$ cat src/rtl/ctrl_pkg.sv
// Shared definitions for the multi-cycle MIPS control unit.
// Contents: opcode values, FSM state codes, ALUOp codes, PCSrc/RegDst codes,
// and opcode-class helpers used by both next-state logic and decode.
package ctrl_pkg;

  // Opcodes
  localparam logic [5:0] OP_ADD   = 6'b000000;
  localparam logic [5:0] OP_SUB   = 6'b000001;
  localparam logic [5:0] OP_ADDIU = 6'b000010;
  localparam logic [5:0] OP_AND   = 6'b010000;
  localparam logic [5:0] OP_ANDI  = 6'b010001;
  localparam logic [5:0] OP_ORI   = 6'b010010;
  localparam logic [5:0] OP_XORI  = 6'b010011;
  localparam logic [5:0] OP_SLL   = 6'b011000;
  localparam logic [5:0] OP_SLT   = 6'b100111;
  localparam logic [5:0] OP_SW    = 6'b110000;
  localparam logic [5:0] OP_LW    = 6'b110001;
  localparam logic [5:0] OP_BEQ   = 6'b110100;
  localparam logic [5:0] OP_BNE   = 6'b110101;
  localparam logic [5:0] OP_J     = 6'b111000;
  localparam logic [5:0] OP_JR    = 6'b111001;
  localparam logic [5:0] OP_JAL   = 6'b111010;
  localparam logic [5:0] OP_HALT  = 6'b111111;

  // FSM states
  typedef enum logic [2:0] {
    S_IF  = 3'b000,
    S_ID  = 3'b001,
    S_ELS = 3'b010,
    S_MEM = 3'b011,
    S_WLD = 3'b100,
    S_EBR = 3'b101,
    S_EAL = 3'b110,
    S_WAL = 3'b111
  } state_e;

  // ALU function codes
  localparam logic [3:0] ALU_ADD = 4'b0000;
  localparam logic [3:0] ALU_SUB = 4'b0001;
  localparam logic [3:0] ALU_SLL = 4'b0010;
  localparam logic [3:0] ALU_OR  = 4'b0011;
  localparam logic [3:0] ALU_AND = 4'b0100;
  localparam logic [3:0] ALU_SLT = 4'b0101;
  localparam logic [3:0] ALU_XOR = 4'b0110;

  // Next-PC select
  localparam logic [1:0] PC_SEQ    = 2'b00;
  localparam logic [1:0] PC_BRANCH = 2'b01;
  localparam logic [1:0] PC_RS     = 2'b10;
  localparam logic [1:0] PC_JUMP   = 2'b11;

  // Destination-register select
  localparam logic [1:0] RD_R31 = 2'b00;
  localparam logic [1:0] RD_RT  = 2'b01;
  localparam logic [1:0] RD_RD  = 2'b10;

  // Instructions that go through EAL/WAL
  function automatic logic is_alu_op(input logic [5:0] op);
    case (op)
      OP_ADD, OP_SUB, OP_ADDIU, OP_AND, OP_ANDI,
      OP_ORI, OP_XORI, OP_SLL, OP_SLT: return 1'b1;
      default:                         return 1'b0;
    endcase
  endfunction

  // ALU forms whose second operand and destination come from the immediate/rt
  function automatic logic is_imm_op(input logic [5:0] op);
    case (op)
      OP_ADDIU, OP_ANDI, OP_ORI, OP_XORI: return 1'b1;
      default:                            return 1'b0;
    endcase
  endfunction

  function automatic logic is_mem_op(input logic [5:0] op);
    return (op == OP_LW) || (op == OP_SW);
  endfunction

  function automatic logic is_br_op(input logic [5:0] op);
    return (op == OP_BEQ) || (op == OP_BNE);
  endfunction

endpackage

$ cat src/rtl/multicycle_ctrl_decode.sv
// Purpose: combinational strobe/mux decode from (state, op, zero).
// Latency: zero cycles, purely combinational. Backpressure: none.
// Ports: state/op/zero in; PC/IR/memory/regfile strobes and mux selects out.
// Config: MULTICYCLE_CTRL_JAL_EN enables jal (link to $31) and jr in ID.
import ctrl_pkg::*;

module multicycle_ctrl_decode #(
  parameter int OP_W    = 6,
  parameter int ALUOP_W = 4
) (
  input  logic [2:0]         state,
  input  logic [OP_W-1:0]    op,
  input  logic               zero,
  output logic               PCWre,
  output logic               IRWre,
  output logic               InsMemRW,
  output logic               RegWre,
  output logic               mRD,
  output logic               mWR,
  output logic               ALUSrcA,
  output logic               ALUSrcB,
  output logic               ExtSel,
  output logic               DBDataSrc,
  output logic               WrRegDSrc,
  output logic [1:0]         PCSrc,
  output logic [1:0]         RegDst,
  output logic [ALUOP_W-1:0] ALUOp
);

  always_comb begin
    PCWre     = 1'b0;
    IRWre     = 1'b0;
    InsMemRW  = 1'b0;
    RegWre    = 1'b0;
    mRD       = 1'b0;
    mWR       = 1'b0;
    ALUSrcA   = 1'b0;
    ALUSrcB   = 1'b0;
    ExtSel    = 1'b0;
    DBDataSrc = 1'b0;
    WrRegDSrc = 1'b0;
    PCSrc     = PC_SEQ;
    RegDst    = RD_R31;
    ALUOp     = ALU_ADD;

    case (state)
      S_IF: begin
        InsMemRW = 1'b1;
        IRWre    = 1'b1;
      end

      S_ID: begin
        case (op)
          OP_J: begin
            PCWre = 1'b1;
            PCSrc = PC_JUMP;
          end
          OP_HALT: ; // PC never advances, so halt is refetched forever
`ifdef MULTICYCLE_CTRL_JAL_EN
          OP_JAL: begin
            RegWre    = 1'b1;
            RegDst    = RD_R31;
            WrRegDSrc = 1'b0;     // write PC+4 as the link address
            PCWre     = 1'b1;
            PCSrc     = PC_JUMP;
          end
          OP_JR: begin
            PCWre = 1'b1;
            PCSrc = PC_RS;
          end
`endif
          default: begin
            // Anything that ends here (unknown opcodes) retires as a NOP;
            // instructions continuing to later states must not move the PC.
            if (!is_alu_op(op) && !is_mem_op(op) && !is_br_op(op)) begin
              PCWre = 1'b1;
              PCSrc = PC_SEQ;
            end
          end
        endcase
      end

      // ALU controls stay stable from execute through write-back so the
      // datapath result does not change while it is being written.
      S_EAL, S_WAL, S_ELS: begin
        ExtSel  = 1'b1;
        ALUSrcB = is_imm_op(op) || is_mem_op(op);
        case (op)
          OP_SUB:  ALUOp = ALU_SUB;
          OP_AND,
          OP_ANDI: ALUOp = ALU_AND;
          OP_ORI:  ALUOp = ALU_OR;
          OP_XORI: ALUOp = ALU_XOR;
          OP_SLT:  ALUOp = ALU_SLT;
          OP_SLL: begin
            ALUOp   = ALU_SLL;
            ALUSrcA = 1'b1;       // shift amount comes from shamt
          end
          default: ALUOp = ALU_ADD;
        endcase
        if (op == OP_ANDI || op == OP_ORI || op == OP_XORI) ExtSel = 1'b0;
        if (state == S_WAL) begin
          RegWre    = 1'b1;
          WrRegDSrc = 1'b1;
          DBDataSrc = 1'b0;
          RegDst    = is_imm_op(op) ? RD_RT : RD_RD;
          PCWre     = 1'b1;
        end
      end

      S_MEM: begin
        if (op == OP_LW) mRD = 1'b1;
        if (op == OP_SW) begin
          mWR   = 1'b1;
          PCWre = 1'b1;
        end
      end

      S_WLD: begin
        RegWre    = 1'b1;
        RegDst    = RD_RT;
        DBDataSrc = 1'b1;
        WrRegDSrc = 1'b1;
        PCWre     = 1'b1;
      end

      S_EBR: begin
        ALUOp = ALU_SUB;
        PCWre = 1'b1;
        if (((op == OP_BEQ) && zero) || ((op == OP_BNE) && !zero)) PCSrc = PC_BRANCH;
      end

      default: ;
    endcase
  end

endmodule

$ cat src/rtl/multicycle_ctrl.sv
// Purpose: multi-cycle MIPS control FSM (IF/ID/EAL/WAL/ELS/MEM/WLD/EBR).
// Latency: outputs combinational from registered state; 2-5 cycles per instruction.
// Backpressure: none; halt stalls by never raising PCWre.
// Ports: CLK, RST (async active-low), op, zero in; state and all datapath controls out.
// Config: MULTICYCLE_CTRL_JAL_EN enables jal/jr decode (see decode sub-module).
import ctrl_pkg::*;

module multicycle_ctrl #(
  parameter int OP_W    = 6,
  parameter int ALUOP_W = 4
) (
  input  logic               CLK,
  input  logic               RST,
  input  logic [OP_W-1:0]    op,
  input  logic               zero,
  output logic [2:0]         state,
  output logic               PCWre,
  output logic               IRWre,
  output logic               InsMemRW,
  output logic               RegWre,
  output logic               mRD,
  output logic               mWR,
  output logic               ALUSrcA,
  output logic               ALUSrcB,
  output logic               ExtSel,
  output logic               DBDataSrc,
  output logic               WrRegDSrc,
  output logic [1:0]         PCSrc,
  output logic [1:0]         RegDst,
  output logic [ALUOP_W-1:0] ALUOp
);

  state_e state_q, state_d;

  always_ff @(posedge CLK or negedge RST) begin
    if (!RST) state_q <= S_IF;
    else      state_q <= state_d;
  end

  always_comb begin
    state_d = S_IF;
    case (state_q)
      S_IF: state_d = S_ID;
      S_ID: begin
        if      (is_alu_op(op)) state_d = S_EAL;
        else if (is_mem_op(op)) state_d = S_ELS;
        else if (is_br_op(op))  state_d = S_EBR;
        else                    state_d = S_IF;
      end
      S_EAL: state_d = S_WAL;
      S_ELS: state_d = S_MEM;
      S_MEM: state_d = (op == OP_LW) ? S_WLD : S_IF;
      default: state_d = S_IF; // WAL, WLD, EBR all retire
    endcase
  end

  assign state = state_q;

  multicycle_ctrl_decode #(
    .OP_W    (OP_W),
    .ALUOP_W (ALUOP_W)
  ) u_decode (
    .state     (state_q),
    .op        (op),
    .zero      (zero),
    .PCWre     (PCWre),
    .IRWre     (IRWre),
    .InsMemRW  (InsMemRW),
    .RegWre    (RegWre),
    .mRD       (mRD),
    .mWR       (mWR),
    .ALUSrcA   (ALUSrcA),
    .ALUSrcB   (ALUSrcB),
    .ExtSel    (ExtSel),
    .DBDataSrc (DBDataSrc),
    .WrRegDSrc (WrRegDSrc),
    .PCSrc     (PCSrc),
    .RegDst    (RegDst),
    .ALUOp     (ALUOp)
  );

endmodule

$ cat config.mk
export PLATFORM = asap7
export DESIGN_NAME = multicycle_ctrl
export DESIGN_NICKNAME = d
export VERILOG_FILES = /design/src/rtl/ctrl_pkg.sv /design/src/rtl/multicycle_ctrl_decode.sv /design/src/rtl/multicycle_ctrl.sv
export SDC_FILE = /design/constraint.sdc
export NUM_CORES = 1
export LEC_CHECK = 0
export CORE_ASPECT_RATIO = 1.25
export CORE_MARGIN = 1.2
export CORE_UTILIZATION = 35
export CORNER = WC
export DETAILED_ROUTE_END_ITERATION = 12
export DONT_BUFFER_PORTS = 1
export PLACE_DENSITY_LB_ADDON = 0.1
export SLEW_MARGIN = 15
export SYNTH_ARGS = -nofsm -noshare
export SYNTH_HDL_FRONTEND = slang
export SYNTH_SLANG_ARGS = --single-unit
$ cat constraint.sdc
# times in ps, capacitances in fF
create_clock -name CLK -period 950 [get_ports CLK]
set_clock_uncertainty 15 [all_clocks]
set_input_delay 95 -clock CLK [delete_from_list [all_inputs] [get_ports CLK]]
set_output_delay 95 -clock CLK [all_outputs]
set_load 2 [all_outputs]
Word-level counts from Yosys, hierarchy flattened
Index checks and enable logic that the tools add are counted.
Widths: inputs -> output; s select.
{"block": "totals", "ff_bits": 3, "input_bits": 9, "out_inout_bits": 22}
{"block": "op_classes", "eq_ne": 21, "n_mux": 37, "reduce_logical": 22}
{"op": "$eq 6x6->1 const B", "n": 7}
{"op": "$eq 6x5->1 const B", "n": 5}
{"op": "$mux 1", "n": 22}
{"op": "$pmux 3 s6", "n": 1}
{"op": "$pmux 3 s5", "n": 1}
{"op": "$eq 3x3->1 const B", "n": 4}
{"op": "$mux 3", "n": 4}
{"op": "$reduce_or 9->1", "n": 1}
{"op": "$pmux 2 s2", "n": 2}
{"op": "$pmux 4 s2", "n": 1}
{"op": "$eq 3x2->1 const B", "n": 2}
{"op": "$eq 6x1->1 const B", "n": 1}
{"op": "$eq 6x2->1 const B", "n": 1}
{"op": "$logic_not 6->1", "n": 1}
{"op": "$logic_or 1x1->1", "n": 6}
{"op": "$mux 2", "n": 3}
{"op": "$reduce_or 2->1", "n": 3}
{"op": "$logic_and 1x1->1", "n": 4}
{"op": "$logic_not 1->1", "n": 4}
{"op": "$pmux 1 s2", "n": 2}
{"op": "$pmux 1 s4", "n": 1}
{"op": "$reduce_or 4->1", "n": 1}
{"op": "$eq 3x1->1 const B", "n": 1}
{"op": "$logic_not 3->1", "n": 1}
{"op": "$reduce_or 3->1", "n": 1}

Longest topological paths before layout
Gate-level depths: netlist (run 1).
{"block": "depth", "word_depth": 11, "mapped_depth": 6, "mapped_depth_nobuf": 4}

By module
Synthesis (run 1) repeated with hierarchy kept, for this count alone.
{"block": "hier_totals", "hier_cells": 103, "area_unflattened_um2": 10.775}
{"module": "multicycle_ctrl_decode", "instances": 1, "cells_per_inst": 70, "area_each_um2": 6.707, "seq_area_each_um2": 0.000}
{"module": "multicycle_ctrl", "instances": 1, "cells_per_inst": 33, "area_each_um2": 4.068, "seq_area_each_um2": 1.137}

Least setup slack after synthesis (run 1)
Ideal clock, no wire load.
{"block": "synth_path", "path_type": "input-to-output", "startpoint": "input op[5]", "endpoint": "output PCWre", "t_arrival_ps": 307.1, "t_required_ps": 840.0, "slack_ps": 532.9, "path_stages": 5, "n_path_buf": 1, "cell_sequence": "BUFx6f NOR2x1 AO32x1 OR5x1 NAND3x1"}
{"block": "synth_via", "elab_chain_cells": 11, "elab_cells_between_ends": 30, "cone_classes": "eq/ne: 14; mux: 7; reduce/logical: 9"}
{"item": "start, declared", "line": "multicycle_ctrl.sv:14", "text": "input logic [OP_W-1:0] op,"}
{"item": "$eq 6x1->1 (tied with other cells)", "line": "ctrl_pkg.sv:59", "text": "case (op)"}
{"item": "$reduce_or 9->1", "line": "ctrl_pkg.sv:59"}
{"item": "$mux 1", "line": "ctrl_pkg.sv:59"}
{"item": "$mux 1", "line": "multicycle_ctrl_decode.sv:53", "text": "case (op)"}
{"item": "$mux 1", "line": "multicycle_ctrl_decode.sv:46", "text": "case (state)"}
{"item": "$logic_not 1->1", "line": "multicycle_ctrl_decode.sv:75", "text": "if (!is_alu_op(op) && !is_mem_op(op) && !is_br_op(op)) begin"}
{"item": "$logic_and 1x1->1 (2 in a row)", "line": "multicycle_ctrl_decode.sv:75"}
{"item": "$mux 1", "line": "multicycle_ctrl_decode.sv:75"}
{"item": "$pmux 1 s2", "line": "multicycle_ctrl_decode.sv:53"}
{"item": "$pmux 1 s4 *", "line": "multicycle_ctrl_decode.sv:46"}
{"item": "end, declared", "line": "multicycle_ctrl.sv:17", "text": "output logic PCWre,"}
Mark *: on every way between the ends. The rest lies on a longest branch, timed or not. The select of a mux whose other input is x is not followed.

Worst setup path in the final report (run 1)
{"block": "layout_path", "startpoint": "register state_q[0] (netlist: state[0])", "endpoint": "output ALUOp[2]"}
{"block": "layout_via", "elab_chain_cells": 3, "elab_cells_between_ends": 6, "cone_classes": "eq/ne: 4; mux: 1; reduce/logical: 1"}
{"item": "start, declared", "line": "multicycle_ctrl.sv:33", "text": "state_e state_q, state_d;"}
{"item": "start signal, assigned", "line": "multicycle_ctrl.sv:37", "text": "else state_q <= state_d;"}
{"item": "$eq 3x3->1 (tied with other cells)"}
{"item": "$reduce_or 3->1", "line": "multicycle_ctrl_decode.sv:46"}
{"item": "$pmux 4 s2 *", "line": "multicycle_ctrl_decode.sv:46"}
{"item": "end, declared", "line": "multicycle_ctrl.sv:30", "text": "output logic [ALUOP_W-1:0] ALUOp"}
Mark *: on every way between the ends. The rest lies on a longest branch, timed or not.

==> metrics.md, run 1 <==
| Metric | Value |
|---|---|
| Starting Density | `0.373` |
| Seq/Total Area, Yosys | `0.113` |
| Pleak | `102 nW` |
| Final WL | `237 um` |
| DR WL M3 | `109 um` |
| M2 Wirelength | `86 um` |
| Seq cells post-synth | `3` |
| CTS tree | `built` |
| Reg clk slew, reported paths | `approximately 15 ps` |
| Cts repair resizes | `0` |
| Buffer count from post-CTS setup fixing | `0` |
| DRT iter0 DRCs | `12` |
| Final setup violation count | `0` |
| Largest net degree at the start of global routing | `15` |
| Crit Path Class | `reg -> out` |
| IO Pins | `31` |
| Worst-Skew Late Latency | `50 ps` |
| Routed len/inst | `1.85 um` |
| Critical Path Start | `state[0]$_DFF_PN0_` |
| Fin. Hold Viols | `0` |
| GP Congestion | `0.466` |
| Number of flip-flops in the largest register | `3` |
| Crit path DAT | `around 400 ps` |
| # port buffers | `0` |
| Fillers | `approximately 150` |
| DRC viols | `0` |
| Area of the multi-input gates | `~6.6 um2` |
| Row Count | `21` |
| All-Layer GR Usage | `0.0478` |
| Core Footprint | `~27 um2` |
| Die W | `7.20 um` |
| Ys Warns | `1` |
| Min-Delay Path Class | `in -> async` |
| Full die area | `60.4 um2` |
| Mapped Area | `10.1 um2` |
| Layout cell share with drive strength beyond 1 | `0.302` |
| Worst Path Required | `840 ps` |
| DR vias | `782` |
| Crit Path Max Fanout | `10` |
| CTS Buf Count | `3` |
| Period utilization | `0.533` |
| Synth cell types | `33` |
| Reg-to-Reg End | `state[2]$_DFF_PN0_` |
| Final setup TNS | `0 ps` |
| CP Capture Point | `ALUOp[2]` |
| Root buf cell | `BUFx2` |
| Final Max Slew Viols | `0` |
| Power density cells | `between 3000 and 4000 nW/um2` |
| Avg Inst Size Synth | `0.108 um2` |
| Seq. cell area | `roughly 1.1 um2` |
| Worst slew pin tran | `between 150 and 200 ps` |
| M4 wire len | `31 um` |
| Remaining antenna violation count | `0` |
| Max VDD drop | `around 1.8 mV` |
| # diodes | `0` |
| Startpoint types | `flop` |
| Post-route minimum period | `506 ps` |
| Vias in the first global route | `735` |
| Achievable Freq | `1980 MHz` |
| Nets | `96` |
| # hold bufs at CTS | `1` |
| R2R setup slack | `slightly above 600 ps` |
| First-pass GRT wire length | `367 um` |
| Util after Layout | `0.373` |
| 1st-pass router iterations | `2` |
| H-Tree Depth | `1` |
| Max_slew headroom | `0.445` |
| Gate Count Post-Synth | `93` |
| Remaining Overflow, GRT | `0` |
| CTS Sinks | `3` |
| Reg2reg path depth | `3` |
| Layout area overhead | `0.00199%` |
| Worst r2r src | `state[1]$_DFF_PN0_` |
| CP endpoint kind | `output pin` |
| DP Wirelength | `191 um` |
| Vias/cell | `6.11` |
| RSZ-0062 raised after global routing | `no` |
| Longest Clk Path Bufs | `2` |
| Tot Pwr | `32.3 uW` |
| Max cap viols | `0` |
| Die height | `8.39 um` |
| Outcome | `complete, no violations` |
## layout by cell type, fill, tap and decap left out, drive strengths merged
cell type   n
OR5         1
AOI211      1
OAI21       1
BUF         5
AO32        1
OA21        4
OA22        1
TIEHI       3
AO21        4
AO22        1
AO221       1
TIELO       1
AOI21       4
AND2        4
DFFASRHQN   3
NAND3       1
NAND2       5
INV        10
OR3         4
OA211       3
OA33        1
AND4        8
XOR2        1
AND3       10
NOR2        7
OR4         1
## cell families after synthesis
kind of cell / share of synthesized area
buffers and inverters: 0.222
other: 0.00870
and+or+nand+nor: 0.386
xor gates and xnor gates: 0.0159
AOI/OAI and AO/OA: 0.255
DFF: 0.113
## cell usage after synthesis
library cell,n,area [um2]
AO32x1,1,0.117
OA33x2,1,0.146
OA21x2,4,0.408
AND4x1,4,0.408
INVx1,8,0.350
OA211x2,3,0.350
BUFx4f,1,0.117
AND4x2,4,0.467
OR4x1,1,0.102
AO22x1,1,0.131
AND3x1,10,0.875
TIEHIx1,1,0.0437
AND2x2,4,0.350
TIELOx1,1,0.0437
BUFx2,5,0.365
AO221x1,1,0.146
OA22x2,1,0.146
AO21x1,3,0.262
NAND3x1,1,0.160
OAI21x1,1,0.117
BUFx6f,7,1.02
XOR2x2,1,0.160
AOI21x1,4,0.467
AOI211x1,1,0.175
INVx2,1,0.0583
OR5x1,1,0.117
AO21x2,1,0.102
NAND2x1,5,0.437
NOR2x1,7,0.612
BUFx8,1,0.175
DFFASRHQNx1,3,1.14
INVx8,1,0.146
OR3x1,4,0.350
## per-stage QoR
stage,cell area (um2),worst slack (ps),cells,hold WS (ps)
finish,10.1,444,128,19.7
global route,10.1,429,128,17.8
CTS,10.1,444,128,20.1
detailed placement,9.70,499,123,51.8
global placement,9.70,505,123,51.8
floorplan,10.1,533,95,51.8
## report_power, final
group          total, mW  internal (mW)  switching (mW)
clock            0.00476        0.00327         0.00149
combinational     0.0188        0.00780          0.0109
sequential       0.00876        0.00426         0.00449
total             0.0323         0.0153          0.0169
## worst min path at each step
stage                     start                 end  slack [ps]
after CTS                   RST  state[2]$_DFF_PN0_          20
after global placement      RST  state[1]$_DFF_PN0_          52
after floorplan             RST  state[0]$_DFF_PN0_          52
final                       RST  state[2]$_DFF_PN0_          20
after detailed placement    RST  state[1]$_DFF_PN0_          52
after global routing        RST  state[2]$_DFF_PN0_          18
## cell type report
| type | count | area share |
|---|---|---|
| timing repair buffer | 1 | 0.00725 |
| tap | 42 | 0.122 |
| sequential | 3 | 0.113 |
| clock buffer | 4 | 0.0290 |
| multi-input combinational | 64 | 0.657 |
| tie | 4 | 0.0174 |
| inverter | 10 | 0.0551 |
## metal layers
metal  share of wire  vias to the layer above  track usage
M1                 -                      305            -
M2              0.36                      410       0.0988
M3              0.46                       56       0.0924
M4              0.13                       11       0.0259
M5             0.038                        0       0.0171
M6                 0                        0            0
M7                 0                        -            0
## critical path: stages, from the launching register on
cell	delay [ps]
DFFASRHQNx1	156
INVx8	30
AND2x2	42
NOR2x1	31
OA211x2	84
Power figures use the tool's default switching activity.
==> run 2, diff against run 1 <==
==> constraint.sdc (replaced) <==
# times in ps, capacitances in fF
create_clock -name CLK -period 455 [get_ports CLK]
set_clock_uncertainty 15 [all_clocks]
set_input_delay 45.5 -clock CLK [delete_from_list [all_inputs] [get_ports CLK]]
set_output_delay 45.5 -clock CLK [all_outputs]
set_load 2 [all_outputs]
==> run 2 against run 1 <==
Sequential share of layout area is 0.32 points lower; clock-buffer cell count stayed put; via count grew 5.8%; routed wire length rose by 1.3%; die area unchanged; combinational power rose by 130%; non-clock buffer count rose by 4; largest cell class unchanged; global-route usage hardly changed; worst setup slack worse by 420 ps; core utilization up 1.1 points.
==> metrics.md, run 2 (synthesized netlist as in run 1, its figures left out) <==
| Metric | Value |
|---|---|
| Outcome | `complete, no violations (unchanged)` |
| Crit Path Max Fanout | `6 (was 10)` |
| Crit-path leading delay family | `flip-flops (unchanged)` |
| Crit-path cells | `INVx8 -> AND3x1 -> AND4x2 -> AO21x2 (was INVx8 -> AND2x2 -> NOR2x1 -> OA211x2)` |
| Comb pwr share | `0.622 (was 0.582)` |
| All-Layer GR Usage | `0.0475 (was 0.0478)` |
| Layout area overhead | `2.90% (was 0.00199%)` |
| 1st-pass router iterations | `2 (unchanged)` |
| Commonest non-fill, non-tap cells in the layout | `10 x AND3x1, 9 x BUFx2, 8 x INVx1 (was 10 x AND3x1, 8 x INVx1, 7 x NOR2x1)` |
| Largest net degree at the start of global routing | `15 (unchanged)` |
| GR Util M2 | `0.0882 (was 0.0988)` |
| GR Util M4 | `0.0322 (was 0.0259)` |
| WP buf/inv | `1 (unchanged)` |
| Max_slew headroom | `0.588 (was 0.445)` |
| Die W | `7.20 um (unchanged)` |
| Fillers | `152 (was 149)` |
| Pleak | `106 nW (was 102 nW)` |
| Core Footprint | `26.9 um2 (unchanged)` |
| Pre-CTS WS | `78.9 ps (was 499 ps)` |
| Internal | `33.3 uW (was 15.3 uW)` |
| Full die area | `60.4 um2 (unchanged)` |
| Nets | `100 (was 96)` |
| Layout cell share with drive strength beyond 1 | `0.333 (was 0.302)` |
| Reg clk slew, reported paths | `16 ps (was 15 ps)` |
| Area after DPL | `9.84 um2 (was 9.70 um2)` |
| Switching share of power | `0.519 (was 0.523)` |
| Power density cells | `6700 nW/um2 (was 3210 nW/um2)` |
| Commonest non-fill, non-tap cell in the layout | `AND3x1 (unchanged)` |
| Maximum single-stage delay on the critical path | `139 ps (was 156 ps)` |
| Worst r2r src | `state[2]$_DFF_PN0_ (was state[1]$_DFF_PN0_)` |
| Cts repair resizes | `0 (unchanged)` |
| CTS Buf Count | `3 (unchanged)` |
| First-pass GRT wire length | `368 um (was 367 um)` |
| Vias/cell | `6.27 (was 6.11)` |
| Crit Path Class | `reg -> out (unchanged)` |
| Final WL | `240 um (was 237 um)` |
| Starting Density | `0.373 (unchanged)` |
| Final Max Slew Viols | `0 (unchanged)` |
| M3 GRT Util | `0.0939 (was 0.0924)` |
| Final setup TNS | `0 ps (unchanged)` |
| Longest Clk Path Bufs | `2 (unchanged)` |
| Sequential share of power | `0.232 (was 0.271)` |
| DP Wirelength | `191 um (about the same)` |
| Fin worst setup slack | `25.3 ps (was 444 ps)` |
| Worst-Skew Late Latency | `50 ps (about the same)` |
| DR vias | `827 (was 782)` |
| RSZ-0062 raised after global routing | `no (unchanged)` |
| Root buf cell | `BUFx2 (unchanged)` |
| CTS Sinks | `3 (unchanged)` |
| Min-Delay Path Class | `in -> async (unchanged)` |
| H-Tree Depth | `1 (unchanged)` |
| DRC viols | `0 (unchanged)` |
| Remaining Overflow, GRT | `0 (unchanged)` |
| Startpoint types | `flop (unchanged)` |
| CP endpoint kind | `output pin (unchanged)` |
| CTS tree | `built (unchanged)` |
| Die height | `8.39 um (unchanged)` |
| # port buffers | `0 (unchanged)` |
| Fin. Hold Viols | `0 (unchanged)` |
| Number of flip-flops in the largest register | `3 (unchanged)` |
| Final instance area | `10.4 um2 (was 10.1 um2)` |
| DRT iter0 DRCs | `7 (was 12)` |
| Final setup violation count | `0 (unchanged)` |
| Reg2reg path depth | `3 (unchanged)` |
| Achievable Freq | `2330 MHz` |
| Row Count | `21 (unchanged)` |
| Reg-to-Reg End | `state[2]$_DFF_PN0_ (unchanged)` |
| Switching power | `36.0 uW (was 16.9 uW)` |
| Clock power frac | `0.146 (was 0.147)` |
| Global route hottest layer | `M3 (was M2)` |
| # diodes | `0 (unchanged)` |
| Routed len/inst | `1.82 um (was 1.85 um)` |
| Period utilization | `0.944` |
| Remaining antenna violation count | `0 (unchanged)` |
| Slowest-stage cell, CP | `DFFASRHQNx1 (unchanged)` |
| GP Congestion | `0.457 (was 0.466)` |
| Max VDD drop | `3.57 mV (was 1.78 mV)` |
| Worst slew pin tran | `132 ps (was 178 ps)` |
| Cell Count, Final, Fillers Out | `132 (was 128)` |
| Crit path DAT | `369 ps (was 396 ps)` |
| Placed instance count | `125 (was 123)` |
| Vias in the first global route | `744 (was 735)` |
| Post-route minimum period | `roughly 430 ps` |
| IO Pins | `31 (unchanged)` |
| R2R setup slack | `121 ps (was 610 ps)` |
| Worst Path Required | `395 ps (was 840 ps)` |
| Max cap viols | `0 (unchanged)` |
==> run 2: changes by cell type in the layout (fill, tap and decap cells not counted), sizes merged <==
cell	before	now
BUF	5	9
==> run 2: metrics by stage <==
stage	util	hold WS (ps)	power, mW
after global placement	0.365	2.34	0.0593
after global routing	0.384	16.6	0.0729
after CTS	0.384	14.8	0.0700
after detailed placement	0.365	2.34	0.0593
after floorplan	-	2.25	0.0625
final	0.384	16.7	0.0694
==> run 2: worst max path at each step <==
stage / from / endpoint / slack (ps) / cells after the start
3_3_place_gp: state[0]$_DFF_PN0_ / PCSrc[0] / 83 / 4
4_1_cts: state[0]$_DFF_PN0_ / PCSrc[0] / 23 / 4
3_5_place_dp: state[0]$_DFF_PN0_ / PCSrc[0] / 79 / 4
2_1_floorplan: state[0]$_DFF_PN0_ / ALUOp[2] / 99 / 6
6_report: state[0]$_DFF_PN0_ / PCSrc[0] / 25 / 4
5_1_grt: state[0]$_DFF_PN0_ / PCSrc[0] / 12 / 4
==> run 2: power by group through the flow <==
stage / combinational (mW) / sequential [mW] / clock [mW]
finish: 0.0432 / 0.0161 / 0.0101
detailed placement: 0.0431 / 0.0162 / 0
global placement: 0.0430 / 0.0163 / 0
global route: 0.0458 / 0.0165 / 0.0107
floorplan: 0.0523 / 0.0102 / 0
CTS: 0.0436 / 0.0162 / 0.0102
==> run 2: tightest hold or removal path: cells and delay by family <==
| kind | cells | cell delay, ps |
|---|---|---|
| buffers and inverters | 3 | 71 |
==> run 2: layer usage <==
layer / vias up / routed length, um
M5: 0 / 12
M7: - / 0
M2: 423 / 74
M3: 78 / 109
M1: 313 / -
M4: 13 / 43
M6: 0 / 0
==> run 2: timing repair <==
| action | 4_1_cts | 5_1_grt |
|---|---|---|
| hold endpoints to repair | 3 | 0 |
| hold buffers | 3 | 0 |
| setup buffers | 0 | 0 |
==> run 2: final cells by class <==
class | instances | area [um2] | share of cell area
clock buffer | 4 | 0.292 | 0.0282
sequential | 3 | 1.14 | 0.110
tie | 4 | 0.175 | 0.0169
timing repair buffer | 5 | 0.365 | 0.0352
multi-input combinational | 64 | 6.60 | 0.638
inverter | 10 | 0.554 | 0.0535
tap | 42 | 1.22 | 0.118
==> run 3, diff against run 2 <==
--- a/config.mk
+++ b/config.mk
@@ -9,6 +9,7 @@
 export CORE_MARGIN = 1.2
 export CORE_UTILIZATION = 35
 export CORNER = WC
+export CTS_BUF_LIST = BUFx4_ASAP7_75t_R BUFx8_ASAP7_75t_R BUFx16f_ASAP7_75t_R
 export DETAILED_ROUTE_END_ITERATION = 12
 export DONT_BUFFER_PORTS = 1
 export PLACE_DENSITY_LB_ADDON = 0.1
==> run 3 against run 2 <==
Total power is 11% higher; clock power is 53% higher; clock-buffer cell count stayed put; critical path depth is 1 lower; worst hold slack worse by 13 ps; combinational power is 12% higher; worst setup slack better by 2.9 ps; routed wire length is 0.83% higher; flip-flop and latch count stayed put; cell area is 2.5% higher; sequential share of layout area is 0.27 points lower; highest routed layer unchanged; sequential power is 17% lower.
==> metrics.md, run 3 (synthesized netlist as in run 1, its figures left out) <==
| Metric | Value |
|---|---|
| Nets | `101 (was 100)` |
| DR vias | `823 (was 827)` |
| Starting Density | `0.373 (unchanged)` |
| Global route hottest layer | `M3 (unchanged)` |
| GP Congestion | `0.457 (unchanged)` |
| Remaining antenna violation count | `0 (unchanged)` |
| Layout cell share with drive strength beyond 1 | `0.341 (was 0.333)` |
| Outcome | `complete, no violations (unchanged)` |
| CTS Sinks | `3 (unchanged)` |
| First-pass GRT wire length | `371 um (was 368 um)` |
| Layout area overhead | `5.51% (was 2.90%)` |
| Max cap viols | `0 (unchanged)` |
| Max_slew headroom | `0.609 (was 0.588)` |
| Core Footprint | `26.9 um2 (unchanged)` |
| Period utilization | `0.938 (was 0.944)` |
| Largest net degree at the start of global routing | `15 (unchanged)` |
| Crit Path Max Fanout | `8 (was 6)` |
| All-Layer GR Usage | `0.0478 (was 0.0475)` |
| Max VDD drop | `3.89 mV (was 3.57 mV)` |
| Crit path DAT | `366 ps (was 369 ps)` |
| Root buf cell | `BUFx4 (was BUFx2)` |
| Min-Delay Path Class | `in -> async (unchanged)` |
| Die height | `8.39 um (unchanged)` |
| Area after DPL | `9.84 um2 (unchanged)` |
| CTS Buf Count | `3 (unchanged)` |
| # port buffers | `0 (unchanged)` |
| Achievable Freq | `2340 MHz (was 2330 MHz)` |
| Final setup TNS | `0 ps (unchanged)` |
| Worst Path Required | `395 ps (about the same)` |
| CP endpoint kind | `output pin (unchanged)` |
| GR Util M4 | `0.0322 (unchanged)` |
| Routed len/inst | `1.82 um (about the same)` |
| Cts repair resizes | `0 (unchanged)` |
| Hold slack final | `4.07 ps (was 16.7 ps)` |
| 1st-pass router iterations | `2 (unchanged)` |
| Worst-Skew Late Latency | `63 ps (was 50 ps)` |
| Final Max Slew Viols | `0 (unchanged)` |
| # diodes | `0 (unchanged)` |
| Power density cells | `7280 nW/um2 (was 6700 nW/um2)` |
| Post-route minimum period | `427 ps (was 430 ps)` |
| DP Wirelength | `191 um (unchanged)` |
| Vias/cell | `6.19 (was 6.27)` |
| Commonest non-fill, non-tap cells in the layout | `10 x AND3x1, 8 x INVx1, 7 x NOR2x1 (was 10 x AND3x1, 9 x BUFx2, 8 x INVx1)` |
| CTS tree | `built (unchanged)` |
| Worst slew pin tran | `125 ps (was 132 ps)` |
| Remaining Overflow, GRT | `0 (unchanged)` |
| Final WL | `242 um (was 240 um)` |
| Final setup violation count | `0 (unchanged)` |
| RSZ-0062 raised after global routing | `no (unchanged)` |
| Die W | `7.20 um (unchanged)` |
| Pleak | `112 nW (was 106 nW)` |
| Longest Clk Path Bufs | `2 (unchanged)` |
| H-Tree Depth | `1 (unchanged)` |
| Fin. Hold Viols | `0 (unchanged)` |
| Full die area | `60.4 um2 (unchanged)` |
| Commonest non-fill, non-tap cell in the layout | `AND3x1 (unchanged)` |
| Startpoint types | `flop (unchanged)` |
| IO Pins | `31 (unchanged)` |
| M3 GRT Util | `0.0945 (was 0.0939)` |
| Final instance area | `10.6 um2 (was 10.4 um2)` |
| Row Count | `21 (unchanged)` |
| Reg clk slew, reported paths | `16 ps (about the same)` |
| GR Util M2 | `0.0888 (was 0.0882)` |
| Crit Path Class | `reg -> out (unchanged)` |
| DRC viols | `0 (unchanged)` |
| Number of flip-flops in the largest register | `3 (unchanged)` |
| Vias in the first global route | `747 (was 744)` |
| DRT iter0 DRCs | `14 (was 7)` |
==> run 3: where the power goes <==
part           switching (mW)  leakage, nW  internal (mW)
sequential            0.00437         6.41        0.00888
combinational          0.0289         98.8         0.0194
clock                 0.00335         6.60         0.0122
==> run 3: final timing paths <==
check                                        start                  to  slack, ps  cells after the start
worst max-delay path            state[1]$_DFF_PN0_            PCSrc[0]         28                      3
worst min-delay path                           RST  state[0]$_DFF_PN0_          4                      3
worst max register to register  state[2]$_DFF_PN0_  state[2]$_DFF_PN0_        123                      3
worst min register to register  state[0]$_DFF_PN0_  state[1]$_DFF_PN0_        123                      2
max in group asynchronous                      RST  state[1]$_DFF_PN0_        406                      3
min in group CLK                             op[0]  state[2]$_DFF_PN0_         11                      2
==> run 3: timing repair <==
action / CTS / global route
setup buffers: 0 / 1
hold endpoints to repair: 3 / 0
hold buffers: 3 / 0
setup endpoints to repair: 0 / 1
==> run 3: critical path, stage by stage (launching register included) <==
cell and delay [ps]:
DFFASRHQNx1 132, AND3x1 66, AND4x2 66, AO21x2 37
==> run 3: routing by layer <==
metal  up-vias  wire [um]
M4          11         41
M1         315          -
M7           -          0
M6           0          0
M5           0         11
M2         434         77
M3          63        112
==> run 3: layout make-up <==
type                            instances  area, um2
Tap cell                               42       1.22
Clock buffer                            4      0.408
Timing Repair Buffer                    6      0.510
Sequential cell                         3       1.14
Inverter                               10      0.554
Multi-Input combinational cell         64       6.60
Fill cell                             158       16.3
Tie cell                                4      0.175
==> run 3: stage by stage <==
stage	cells	power [mW]	worst slack, ps	util
global route	133	0.0808	11.3	0.394
finish	133	0.0772	28.1	0.394
global placement	125	0.0593	82.7	0.365
floorplan	95	0.0625	98.7	-
detailed placement	125	0.0593	78.9	0.365
CTS	132	0.0754	10.2	0.389
